### src/rtl/alu_exec_ctrl.sv
// RV32 OP/OP-IMM execute sequencer: single-cycle ALU ops, iterative shift-add MUL,
// valid/ready issue and writeback handshakes with flush.
module alu_exec_ctrl #(
   parameter int MUL_BITS_PER_CYCLE = 1
) (
   input  logic        clk,
   input  logic        rst_n,
   input  logic        flush,
   input  logic        in_valid,
   output logic        in_ready,
   input  logic [6:0]  opcode,
   input  logic [6:0]  funct7,
   input  logic [2:0]  funct3,
   input  logic [11:0] imm,
   input  logic [31:0] rs1_val,
   input  logic [31:0] rs2_val,
   input  logic [4:0]  rd_addr,
   output logic        out_valid,
   input  logic        out_ready,
   output logic [31:0] out_rd_val,
   output logic [4:0]  out_rd_addr,
   output logic        out_illegal,
   output logic        busy
);

   localparam int MUL_CYCLES = 32 / MUL_BITS_PER_CYCLE;
   localparam int CNT_W      = $clog2(MUL_CYCLES);
   localparam logic [CNT_W-1:0] CNT_LAST = CNT_W'(MUL_CYCLES - 1);

   localparam logic [6:0] OP_R     = 7'b0110011;
   localparam logic [6:0] OP_I     = 7'b0010011;
   localparam logic [6:0] F7_BASE  = 7'b0000000;
   localparam logic [6:0] F7_ALT   = 7'b0100000;
   localparam logic [6:0] F7_MULDV = 7'b0000001;

   typedef enum logic [1:0] {S_IDLE, S_MUL, S_RESP} state_t;

   state_t            state, state_nxt;
   logic [CNT_W-1:0]  mul_cnt;
   logic [31:0]       mul_acc, mul_mcand, mul_mplier, mul_sum;
   logic              accept, is_mul, alu_ill;
   logic [31:0]       alu_res;

   // Returns {illegal, result}; undefined encodings yield a zero result.
   function automatic logic [32:0] alu_eval(input logic [6:0] op, input logic [6:0] f7,
                                            input logic [2:0] f3, input logic [11:0] im,
                                            input logic [31:0] a, input logic [31:0] b);
      logic signed [31:0] a_s, b_s, i_s;
      logic [31:0]        i_u, r;
      logic               ill;
      a_s = a;
      b_s = b;
      i_s = {{20{im[11]}}, im};
      i_u = i_s;
      r   = '0;
      ill = 1'b0;
      case (op)
         OP_R: begin
            case ({f7, f3})
               {F7_BASE, 3'b000}: r = a + b;
               {F7_ALT,  3'b000}: r = a - b;
               {F7_BASE, 3'b001}: r = a << b[4:0];
               {F7_BASE, 3'b010}: r = {31'b0, a_s < b_s};
               {F7_BASE, 3'b011}: r = {31'b0, a < b};
               {F7_BASE, 3'b100}: r = a ^ b;
               {F7_BASE, 3'b101}: r = a >> b[4:0];
               {F7_ALT,  3'b101}: r = a_s >>> b[4:0];
               {F7_BASE, 3'b110}: r = a | b;
               {F7_BASE, 3'b111}: r = a & b;
               default:           ill = 1'b1;
            endcase
         end
         OP_I: begin
            case (f3)
               3'b000: r = a + i_u;
               3'b010: r = {31'b0, a_s < i_s};
               3'b011: r = {31'b0, a < i_u};
               3'b100: r = a ^ i_u;
               3'b110: r = a | i_u;
               3'b111: r = a & i_u;
               3'b001: begin
                  if (im[11:5] == F7_BASE) r = a << im[4:0];
                  else                     ill = 1'b1;
               end
               default: begin
                  if (im[11:5] == F7_BASE)     r = a >> im[4:0];
                  else if (im[11:5] == F7_ALT) r = a_s >>> im[4:0];
                  else                         ill = 1'b1;
               end
            endcase
         end
         default: ill = 1'b1;
      endcase
      if (ill) r = '0;
      return {ill, r};
   endfunction

   function automatic logic [31:0] mul_step(input logic [31:0] acc, input logic [31:0] mc,
                                            input logic [MUL_BITS_PER_CYCLE-1:0] bits);
      logic [31:0] s;
      s = acc;
      for (int i = 0; i < MUL_BITS_PER_CYCLE; i++)
         if (bits[i]) s = s + (mc << i);
      return s;
   endfunction

   assign is_mul    = (opcode == OP_R) && (funct3 == 3'b000) && (funct7 == F7_MULDV);
   assign {alu_ill, alu_res} = alu_eval(opcode, funct7, funct3, imm, rs1_val, rs2_val);
   assign mul_sum   = mul_step(mul_acc, mul_mcand, mul_mplier[MUL_BITS_PER_CYCLE-1:0]);
   assign in_ready  = rst_n && !flush &&
                      ((state == S_IDLE) || ((state == S_RESP) && out_ready));
   assign accept    = in_valid && in_ready;
   assign busy      = (state == S_MUL);
   assign out_valid = (state == S_RESP);

   always_ff @(posedge clk) begin
      if (!rst_n) state <= S_IDLE;
      else        state <= state_nxt;
   end

   always_comb begin
      state_nxt = state;
      case (state)
         S_IDLE:  if (accept) state_nxt = is_mul ? S_MUL : S_RESP;
         S_MUL:   if (mul_cnt == CNT_LAST) state_nxt = S_RESP;
         S_RESP: begin
            if (accept)         state_nxt = is_mul ? S_MUL : S_RESP;
            else if (out_ready) state_nxt = S_IDLE;
         end
         default: state_nxt = S_IDLE;
      endcase
      if (flush) state_nxt = S_IDLE;
   end

   always_ff @(posedge clk) begin
      if (!rst_n) begin
         mul_cnt     <= '0;
         mul_acc     <= '0;
         mul_mcand   <= '0;
         mul_mplier  <= '0;
         out_rd_val  <= '0;
         out_rd_addr <= '0;
         out_illegal <= 1'b0;
      end else if (flush) begin
         mul_cnt <= '0;
      end else if (accept) begin
         out_rd_addr <= rd_addr;
         if (is_mul) begin
            mul_mcand  <= rs1_val;
            mul_mplier <= rs2_val;
            mul_acc    <= '0;
            mul_cnt    <= '0;
         end else begin
            out_rd_val  <= alu_res;
            out_illegal <= alu_ill;
         end
      end else if (state == S_MUL) begin
         // Retire MUL_BITS_PER_CYCLE multiplier bits per cycle, LSB first.
         mul_acc    <= mul_sum;
         mul_mcand  <= mul_mcand << MUL_BITS_PER_CYCLE;
         mul_mplier <= mul_mplier >> MUL_BITS_PER_CYCLE;
         mul_cnt    <= mul_cnt + 1'b1;
         if (mul_cnt == CNT_LAST) begin
            out_rd_val  <= mul_sum;
            out_illegal <= 1'b0;
         end
      end
   end

endmodule

### config.mk
export PLATFORM = ihp-sg13g2
export DESIGN_NAME = alu_exec_ctrl
export DESIGN_NICKNAME = d
export VERILOG_FILES = /design/src/rtl/alu_exec_ctrl.sv
export SDC_FILE = /design/constraint.sdc
export NUM_CORES = 1
export LEC_CHECK = 0
export BUFFER_PORTS_ARGS = -buffer_cell sg13g2_buf_4
export CAP_MARGIN = 20
export CORE_MARGIN = 22
export CORE_UTILIZATION = 55
export CTS_BUF_LIST = sg13g2_buf_2 sg13g2_buf_4 sg13g2_buf_8
export DETAILED_ROUTE_END_ITERATION = 12
export GPL_ROUTABILITY_DRIVEN = 0
export PLACE_DENSITY = 0.8
export SYNTH_ARGS = -nofsm -noshare
export SYNTH_HDL_FRONTEND = slang
export SYNTH_SLANG_ARGS = --single-unit
### constraint.sdc
create_clock -name clk -period 5.9 [get_ports clk]
set_input_delay 0 -clock clk [delete_from_list [all_inputs] [get_ports clk]]
set_output_delay 0 -clock clk [all_outputs]
set_load 0.005 [all_outputs]
==> results by group, run 1 <==
Status
  – Status: finished with violations
  – Failing checks: max-fanout violations

Logic synthesis
  – Syn Std Cell Area: 40700 um^2
  – Ys Warns: 1
  – Top cells by area, synth: dfrbpq_1, a21oi_1, mux2_1, nor2_1, nand2_1
  – Synth cell types: 37
  – Post-synthesis sequential area ratio: 0.170
  – Synth area leader: dfrbpq_1
  – Synth Flop Type: dfrbpq_1
  – Syn avg cell area: approximately 11 um^2
  – Flops & latches, synth: 141
  – Area share of the largest cell type after synthesis: 0.170
  – Cells after Synth: 3694

STA
  – Final setup vio count: 0
  – Max Clock Skew: 0.00860 ns
  – Max-fanout violation count: 1
  – Unrepaired setup endpoints after global routing: false
  – Slew @ Worst Pin: 0.680 ns
  – Max-slew headroom: 0.729
  – Max Freq: 309 MHz
  – Final Max Slew Viols: 0
  – Tmin final: between 3 and 4 ns
  – Hold Fails Final Rpt: 0
  – Fin crit share: 0.548
  – WHS: 0.0151 ns
  – Setup TNS: 0 ns

Power
  – Lkg Pwr: 1940 nW
  – Pint: 2.25 mW
  – PwrDens: 70.5 nW/um^2
  – Worst VDD drop: about 2.0 mV
  – Switching Share: 0.285
  – Net Sw Power: 0.896 mW
  – Reg power frac: 0.414
  – Clk network pwr share: 0.300
  – Combinational Power Share: 0.286

Floorplan
  – DIE AREA: 100000 um^2
  – Die X: approximately 320 um
  – Core Region: 72900 um^2
  – Io pins: 144
  – Row count: 71
  – Initial core utilization: 0.559
  – Tap cell count: 0
  – Die height: around 320 um

Worst setup path
  – Critical Path Fanout Max: 7
  – R2r startpoint: mul_mcand[0]
  – Reg2Reg Depth: 17
  – Crit path capture type: register
  – Data required, critical path: 6.09 ns
  – Reg2reg setup slack: 2.67 ns
  – Setup crit start kind: register
  – CP Class: register to register
  – Worst EP arrival: around 3.4 ns
  – Worst Setup SP: mul_mcand[0]
  – Worst R2R End: mul_acc[18]

Global route
  – GRT overflow: 0
  – Antenna violations before repair: 0
  – Largest net degree at the start of global routing: 17
  – GRT Total Usage: 0.165
  – Vias in the first global route: 25900
  – Global-route wire length before repair: 189000 um

Detailed routing
  – WL/cell: about 33 um
  – Violation count after the first detailed-route iteration: 3038
  – First-pass DRT Iterations: 6
  – DR vias: 28500
  – Vias/cell: 7.16
  – Residual DRC: 0
  – ANT nets after route: 0
  – Post-Route WL: 129000 um

Clock network
  – Htree depth: 5
  – Clock sink count: about 140
  – Postcts setup bufs: 0
  – CTS Root Cell: buf_8
  – CTS tree: done
  – Clock Latency Late Sink: 0.32 ns
  – Total CTS buffers: between 40 and 50
  – CTS Buffer Depth: 3
  – Clock-pin slew on the worst setup and hold paths: 0.03 ns

Cells and area
  – Nets: 4066
  – Fillers: between 4000 and 5000
  – Layout area overhead: 9.58%
  – Commonest non-fill, non-tap cells in the layout: nor2_1, nand2_1, a21oi_1
  – Ant diodes: 0
  – Fraction of layout cells with a size suffix above 1: 0.0513
  – Commonest non-fill, non-tap cell in the layout: nor2_1

Flow run
  – Max_cap viols: 0

Placement
  – Hpwl dp: 107000 um
  – IO Port Bufs: 143

Min path
  – Worst Hold Launch: rs1_val[6]
  – Hold depth: 5
  – WHS Endpoint: mul_mcand[6]
  – Hold crit path type: input port to register
## flip-flops by register name, summed over array words and instances, names as in the netlist
name and count:
mul_acc 32, mul_cnt 5, mul_mcand 32, mul_mplier 32
out_illegal 1, out_rd_addr 5, out_rd_val 32, state 2
## what timing repair did
| action | in CTS | in global routing |
|---|---|---|
| gates resized for setup | 0 | 0 |
| hold buffers | 29 | 0 |
| endpoints found under the hold margin | 34 | 0 |
## power groups by stage
| stage | sequential (mW) | clock (mW) | combinational [mW] |
|---|---|---|---|
| CTS | 1.30 | 0.944 | 0.862 |
| finish | 1.30 | 0.944 | 0.899 |
| global placement | 1.31 | 0 | 0.838 |
| detailed placement | 1.31 | 0 | 0.847 |
| global route | 1.30 | 0.992 | 0.957 |
| floorplan | 1.31 | 0 | 0.588 |
## per-layer routing
layer   track usage  wire (um)  vias up
Metal5      0.00162       1800        -
Metal4       0.0341      19500      212
Metal3        0.253      54200     2253
Metal2        0.389      53700    12900
Metal1            -          -    13100
## cells by family after synthesis
logic type	count (synthesis)	share of synthesized area
flops	141	0.170
buf+inv	586	0.104
other cells	1	0.000178
xor+xnor	166	0.0592
simple gates	1538	0.308
mux	218	0.104
compound gates	1044	0.255
## worst max path at each step
stage / to / slack [ns] / cells after the start
2_1_floorplan: out_rd_val[29] / 3.21 / 22
3_3_place_gp: out_rd_val[27] / 2.66 / 18
3_5_place_dp: out_rd_val[29] / 2.63 / 19
4_1_cts: mul_acc[18] / 2.80 / 17
5_1_grt: mul_acc[18] / 2.49 / 17
6_report: mul_acc[18] / 2.67 / 17
## critical path, stage by stage, from the launching register on
cell,delay (ns)
dfrbpq_1,0.23
a22oi_1,0.13
o21ai_1,0.21
a21o_1,0.16
a221oi_1,0.27
or4_2,0.20
nand3_1,0.21
o21ai_1,0.24
nand3_1,0.12
a21o_2,0.18
o21ai_1,0.15
nand3_1,0.14
a21o_1,0.20
o21ai_1,0.11
nand3_1,0.21
and3_1,0.14
nor4_1,0.14
nand2b_1,0.09
## cell usage after synthesis, types with 42 or more instances
master    number
xor2_1        50
nor2_1       504
a21o_1        55
nor2b_1       60
o21ai_1      359
dfrbpq_1     141
buf_1        425
xnor2_1      116
and2_1        80
a21oi_1      449
a221oi_1     106
a22oi_1       71
nand2b_1      42
inv_1        117
mux2_1       204
nor3_1        92
nand2_1      493
nand3_1      113
## stage by stage
step | instance area, um^2 | total power [mW] | setup WS [ns] | utilization | cells
final | 44600 | 3.15 | 2.67 | 0.612 | 3974
after floorplan | 41800 | 1.90 | 3.21 | - | 3834
after detailed placement | 42900 | 2.16 | 2.63 | 0.589 | 3883
after global routing | 44600 | 3.25 | 2.49 | 0.612 | 3974
after global placement | 42900 | 2.15 | 2.66 | 0.589 | 3883
after CTS | 44600 | 3.11 | 2.80 | 0.612 | 3974
## final cells by class
| cell class | count | area, um^2 | area share |
|---|---|---|---|
| clock buffer | 49 | 1160 | 0.0259 |
| clock inverter | 13 | 70.8 | 0.00159 |
| inverter | 117 | 637 | 0.0143 |
| multi-input combinational | 2966 | 29600 | 0.663 |
| sequential | 141 | 6910 | 0.155 |
| tie | 141 | 1020 | 0.0229 |
| timing repair buffer | 547 | 5270 | 0.118 |
No activity file was read; power rests on OpenSTA's default activity.
==> run 2: changes to the inputs <==
- clock period: 5.9 -> 3 ns (I/O delays scaled with it)
==> run 2 against run 1 <==
Against the previous run:
- the run ends with max-fanout violations, negative setup slack unresolved
- power rose by 97%
- critical path depth rose by 4
- sequential share of layout area fell by 0.26 points
- combinational power rose by 99%
- utilization rose by 1.1 points
- non-clock buffer count rose by 87
- sequential power rose by 97%
- die area did not move
- design area rose by 1.8%
- critical path type unchanged
==> results by group, run 2 (same netlist as run 1, synthesis figures left out) <==
Clock network
  – CTS Root Cell: buf_8
  – CTS tree: done
  – Clock sink count: 141
  – Total CTS buffers: 49
  – CTS Buffer Depth: 3
  – Clock Latency Late Sink: 0.31 ns
  – Clock-pin slew on the worst setup and hold paths: 0.03 ns
  – Htree depth: 5

Cells and area
  – Fraction of layout cells with a size suffix above 1: 0.0608
  – Ant diodes: 0
  – Fin area: 45400 um^2
  – Commonest non-fill, non-tap cell in the layout: nor2_1
  – Commonest non-fill, non-tap cells in the layout: nor2_1, nand2_1, buf_1
  – Nets: ~4200
  – Layout area overhead: 11.6%

Global route
  – GRT Total Usage: 0.165
  – Largest net degree at the start of global routing: 17
  – Vias in the first global route: 26000
  – GRT overflow: 0
  – Global-route wire length before repair: 189000 um
  – Antenna violations before repair: 0

Status
  – Status: finished with violations
  – Failing checks: max-fanout violations, negative setup slack

Worst setup path
  – R2r startpoint: mul_acc[0]
  – Slowest stage delay, CP: 0.26 ns
  – Data required, critical path: approximately 3.2 ns
  – Cells along the critical path: a22oi_1 -> o21ai_1 -> buf_2 -> buf_2 -> nand2_2 -> a221oi_1 -> or2_1 -> a21oi_2 -> a221oi_1 -> buf_2 -> nor4_2 -> buf_1 -> nor4_2 -> or3_1 -> a221oi_1 -> or4_1 -> and3_1 -> nor3_2 -> mux2_1 -> nand2_1 -> a21oi_1
  – CP Class: register to register
  – Setup crit start kind: register
  – Critical Path Fanout Max: 4
  – Worst Setup SP: mul_acc[0]
  – Slowest CP cell: or4_1
  – Crit path capture type: register
  – Worst EP arrival: between 3 and 4 ns

Floorplan
  – Io pins: 144
  – Die height: 316 um
  – DIE AREA: around 100000 um^2
  – Die X: 316 um
  – Row count: 71
  – Core Region: 72900 um^2
  – Tap cell count: 0
  – Initial core utilization: 0.559

STA
  – Hold Fails Final Rpt: 0
  – Max Clock Skew: ~0.013 ns
  – Slew @ Worst Pin: 0.510 ns
  – Max Freq: around 330 MHz
  – Tmin final: 3.04 ns
  – Max-slew headroom: 0.796
  – WHS: 0.0216 ns
  – Fin crit share: 1.01
  – Max-fanout violation count: 1
  – Final setup vio count: 1
  – Setup TNS: -0.0386 ns
  – Final Max Slew Viols: 0
  – Unrepaired setup endpoints after global routing: true
  – PnR worst setup slack: -0.0386 ns

Power
  – Lkg Pwr: 1890 nW
  – Tot Pwr: 6.20 mW
  – PwrDens: 136 nW/um^2
  – Worst VDD drop: 4.23 mV

Detailed routing
  – Routed wl Metal4: roughly 20000 um
  – Residual DRC: 0
  – Metal2 wire length: 53400 um
  – Metal3 WL: 55500 um
  – Post-Route WL: around 130000 um
  – Vias/cell: 7.07
  – DR vias: 28700
  – WL/cell: around 32 um
  – Violation count after the first detailed-route iteration: 2888
  – ANT nets after route: 0
  – First-pass DRT Iterations: 5

Placement
  – Hpwl dp: 107000 um
  – Dpl cell area: ~43000 um^2
  – IO Port Bufs: ~140

Min path
  – Worst Hold Launch: in_valid
  – Hold crit path type: input port to register

Flow run
  – Max_cap viols: 0
run 2: changes by cell type in the layout (fill, tap and decap cells not counted), sizes merged:
cell | previous run | this run
buf | 567 | 658
dlygate4sd3 | 29 | 25
run 2: final cells by class:
class	instances	area [um^2]
Clock buffer	49	1160
Clock inverter	13	70.8
Inverter	117	637
Fill cell	4234	27500
Tie cell	141	1020
Multi-Input combinational cell	2966	29700
Sequential cell	141	6910
Timing Repair Buffer	634	5930
run 2: per-layer routing:
layer | GRT usage | vias up | part of all wire
Metal1 | - | 13300 | -
Metal2 | 0.381 | 13100 | 0.41
Metal3 | 0.258 | 2205 | 0.43
Metal4 | 0.0370 | 153 | 0.15
Metal5 | 0.00159 | - | 0.012
run 2: worst max-delay path, delay by kind of cell, from the launching register on:
kind / cells / cell delay, ns
AOI/OAI and AO/OA: 7 / 0.93
buffers and inverters: 4 / 0.46
DFF: 1 / 0.20
muxes: 1 / 0.20
and+or+nand+nor: 9 / 1.11
run 2: power breakdown:
group          internal, mW  switching [mW]  total (mW)
Combinational         0.672            1.12        1.79
Sequential             2.56         0.00350        2.56
Clock                  1.21           0.640        1.85
run 2: worst paths after layout:
kind | endpoint | slack (ns) | cells after the start
worst max-delay path | out_rd_val[31] | -0.04 | 21
worst min-delay path | out_rd_addr[3] | 0.02 | 4
worst max register to register | out_rd_val[31] | -0.04 | 21
worst min register to register | out_rd_addr[0] | 0.30 | 2
run 2: per-stage QoR:
step / std cells / util / worst slack, ns
floorplan: 3834 / - / 0.306
global placement: 3943 / 0.596 / 0.0137
detailed placement: 3943 / 0.596 / -0.137
CTS: 4033 / 0.618 / 0.00972
global route: 4061 / 0.623 / -0.181
finish: 4061 / 0.623 / -0.0386
run 2: timing repair:
action | CTS | global route
hold buffers | 25 | 0
pin swaps | 2 | 40
hold endpoints to repair | 34 | 0
setup buffers | 3 | 29
resized for setup | 0 | 25
setup endpoints to repair | 2 | 16
==> run 3: changes to the inputs <==
- GPL_TIMING_DRIVEN: default -> 0
- MAX_ROUTING_LAYER: default -> Metal4
- clock period: 3 -> 3.8 ns (I/O delays scaled with it)
==> run 3 against run 2 <==
Against the previous run:
- the run ends with design-rule violations, max-fanout violations unresolved
- critical endpoint unchanged
- largest power group unchanged
- register-to-register slack better by 0.44 ns
- flip-flop and latch count unchanged
- utilization up 1.1 points
- highest routed layer is now Metal4
==> results by group, run 3 (same netlist as run 1, synthesis figures left out) <==
Clock network
  – Htree depth: 5
  – Clock Latency Late Sink: between 0.3 and 0.4 ns
  – Postcts setup bufs: 0
  – CTS tree: done
  – CTS Root Cell: buf_8
  – Clock sink count: 141
  – Clock-pin slew on the worst setup and hold paths: 0.03 ns
  – Total CTS buffers: 49
  – CTS Buffer Depth: 3

Power
  – Switching Share: 0.305
  – Reg power frac: 0.403
  – Net Sw Power: 1.53 mW
  – Clk network pwr share: 0.293
  – Combinational Power Share: 0.304
  – Pint: 3.49 mW
  – PwrDens: 109 nW/um^2
  – Lkg Pwr: 1850 nW
  – Worst VDD drop: 9.45 mV

STA
  – Max-slew headroom: 0.780
  – Max-fanout violation count: 1
  – Tmin final: roughly 3.5 ns
  – Slew @ Worst Pin: 0.551 ns
  – Fin crit share: 0.919
  – Max Freq: 286 MHz
  – Unrepaired setup endpoints after global routing: false
  – Final setup vio count: 0
  – Final Max Slew Viols: 0
  – PnR worst setup slack: 0.308 ns
  – Max Clock Skew: 0.0222 ns
  – Setup TNS: 0 ns
  – WHS: 0.0480 ns
  – Hold Fails Final Rpt: 0

Placement
  – Dpl cell area: between 40000 and 50000 um^2
  – IO Port Bufs: between 70 and 80
  – Post-Place Setup Slack: 0.198 ns
  – Hpwl dp: 132000 um

Worst setup path
  – Slowest CP cell: o21ai_1
  – Setup crit start kind: input port
  – Worst EP arrival: 3.69 ns
  – Critical Path Fanout Max: 8
  – Data required, critical path: about 4 ns
  – Cells along the critical path: buf_4 -> buf_1 -> inv_1 -> a221oi_1 -> a22oi_1 -> buf_2 -> and2_1 -> buf_2 -> a221oi_1 -> a21oi_1 -> o21ai_1 -> a21oi_1 -> and4_1 -> nor4_1 -> nor4_1 -> o21ai_1 -> nand4_1 -> buf_2 -> mux2_1 -> nand4_1 -> a221oi_1 -> a21oi_1
  – Slowest stage delay, CP: 0.36 ns
  – Worst R2R End: out_rd_val[29]
  – Reg2reg setup slack: 0.40 ns
  – Reg2Reg Depth: 23
  – CP Class: input port to register
  – R2r startpoint: mul_mcand[17]
  – Crit path capture type: register

Min path
  – Hold crit path type: input port to register
  – Hold depth: 5
  – WHS Endpoint: mul_mplier[26]
  – Worst Hold Launch: rs2_val[26]

Floorplan
  – Io pins: around 140
  – Tap cell count: 0
  – Die height: 316 um
  – Row count: 71
  – Die X: 316 um
  – Core Region: 72900 um^2
  – Initial core utilization: 0.559
  – DIE AREA: 100000 um^2

Detailed routing
  – WL/cell: 37.4 um
  – DR vias: between 30000 and 40000
  – Violation count after the first detailed-route iteration: between 5000 and 6000
  – First-pass DRT Iterations: 13
  – Residual DRC: 10
  – ANT nets after route: 0
  – Vias/cell: between 7 and 8
  – Post-Route WL: 159000 um

Cells and area
  – Commonest non-fill, non-tap cells in the layout: buf_1, nor2_1, nand2_1
  – Fraction of layout cells with a size suffix above 1: 0.0416
  – Core Util, Final: 0.634
  – Nets: between 4000 and 5000
  – Fillers: ~4200
  – Fin area: 46200 um^2
  – Commonest non-fill, non-tap cell in the layout: buf_1
  – Area of the multi-input gates: 29600 um^2
  – Ant diodes: 0
  – Layout area overhead: 13.5%
  – Register area: around 7000 um^2

Global route
  – GRT overflow: 0
  – Largest net degree at the start of global routing: 17
  – GRT Total Usage: 0.279
  – Global-route wire length before repair: 226000 um
  – Antenna violations before repair: 0
  – Vias in the first global route: between 20000 and 30000

Status
  – Status: finished with violations
  – Failing checks: design-rule violations, max-fanout violations

Flow run
  – Max_cap viols: 0
run 3: cell types whose count changed in the layout (fill, tap and decap cells not counted), sizes merged:
cell | previous run | this run
buf | 658 | 868
dlygate4sd3 | 25 | 12
run 3: stage by stage:
step	cells	power, mW
after global placement	3906	3.36
after detailed placement	4184	3.45
after floorplan	3834	2.95
after global routing	4258	5.13
final	4258	5.02
after CTS	4258	4.91
run 3: power groups by stage:
stage	Combinational [mW]	Sequential (mW)	Clock [mW]
floorplan	0.913	2.04	0
global placement	1.32	2.04	0
detailed placement	1.41	2.04	0
CTS	1.42	2.02	1.46
global route	1.58	2.02	1.53
finish	1.53	2.02	1.47
run 3: how the worst max path moves through the flow:
stage / slack [ns] / cells past startpoint / startpoint / to
floorplan: 1.11 / 22 / mul_acc[0] / out_rd_val[29]
global placement: 0.48 / 21 / rs1_val[2] / out_rd_val[31]
detailed placement: 0.20 / 22 / rs1_val[2] / out_rd_val[31]
CTS: 0.45 / 24 / mul_mcand[17] / out_rd_val[29]
global route: 0.13 / 22 / rs1_val[2] / out_rd_val[31]
finish: 0.31 / 22 / rs1_val[2] / out_rd_val[31]
run 3: area by class of cell:
| cell class | count | area share |
|---|---|---|
| inverter | 117 | 0.0138 |
| sequential | 141 | 0.149 |
| buffer | 469 | 0.0781 |
| tie | 141 | 0.0221 |
| clock buffer | 49 | 0.0250 |
| clock inverter | 13 | 0.00153 |
| multi-input combinational | 2966 | 0.640 |
| timing repair buffer | 362 | 0.0705 |
run 3: routing by layer:
layer / up-vias / part of all wire / global-route usage / wire, um
Metal2: 14500 / 0.36 / 0.445 / 56900
Metal1: 13700 / - / - / -
Metal4: 0 / 0.19 / 0.0451 / 30200
Metal3: 3943 / 0.45 / 0.333 / 72300
Metal5: - / 0 / - / 0
run 3: repair_timing:
action                                 CTS  global route
gates resized for setup                  0             0
hold buffers                            12             0
endpoints found under the hold margin   13             0
run 3: worst max-delay path, delay by kind of cell:
kind            cells  cell delay (ns)
buf+inv             6             0.89
simple gates        6             0.97
mux                 1             0.14
compound gates      9             1.67
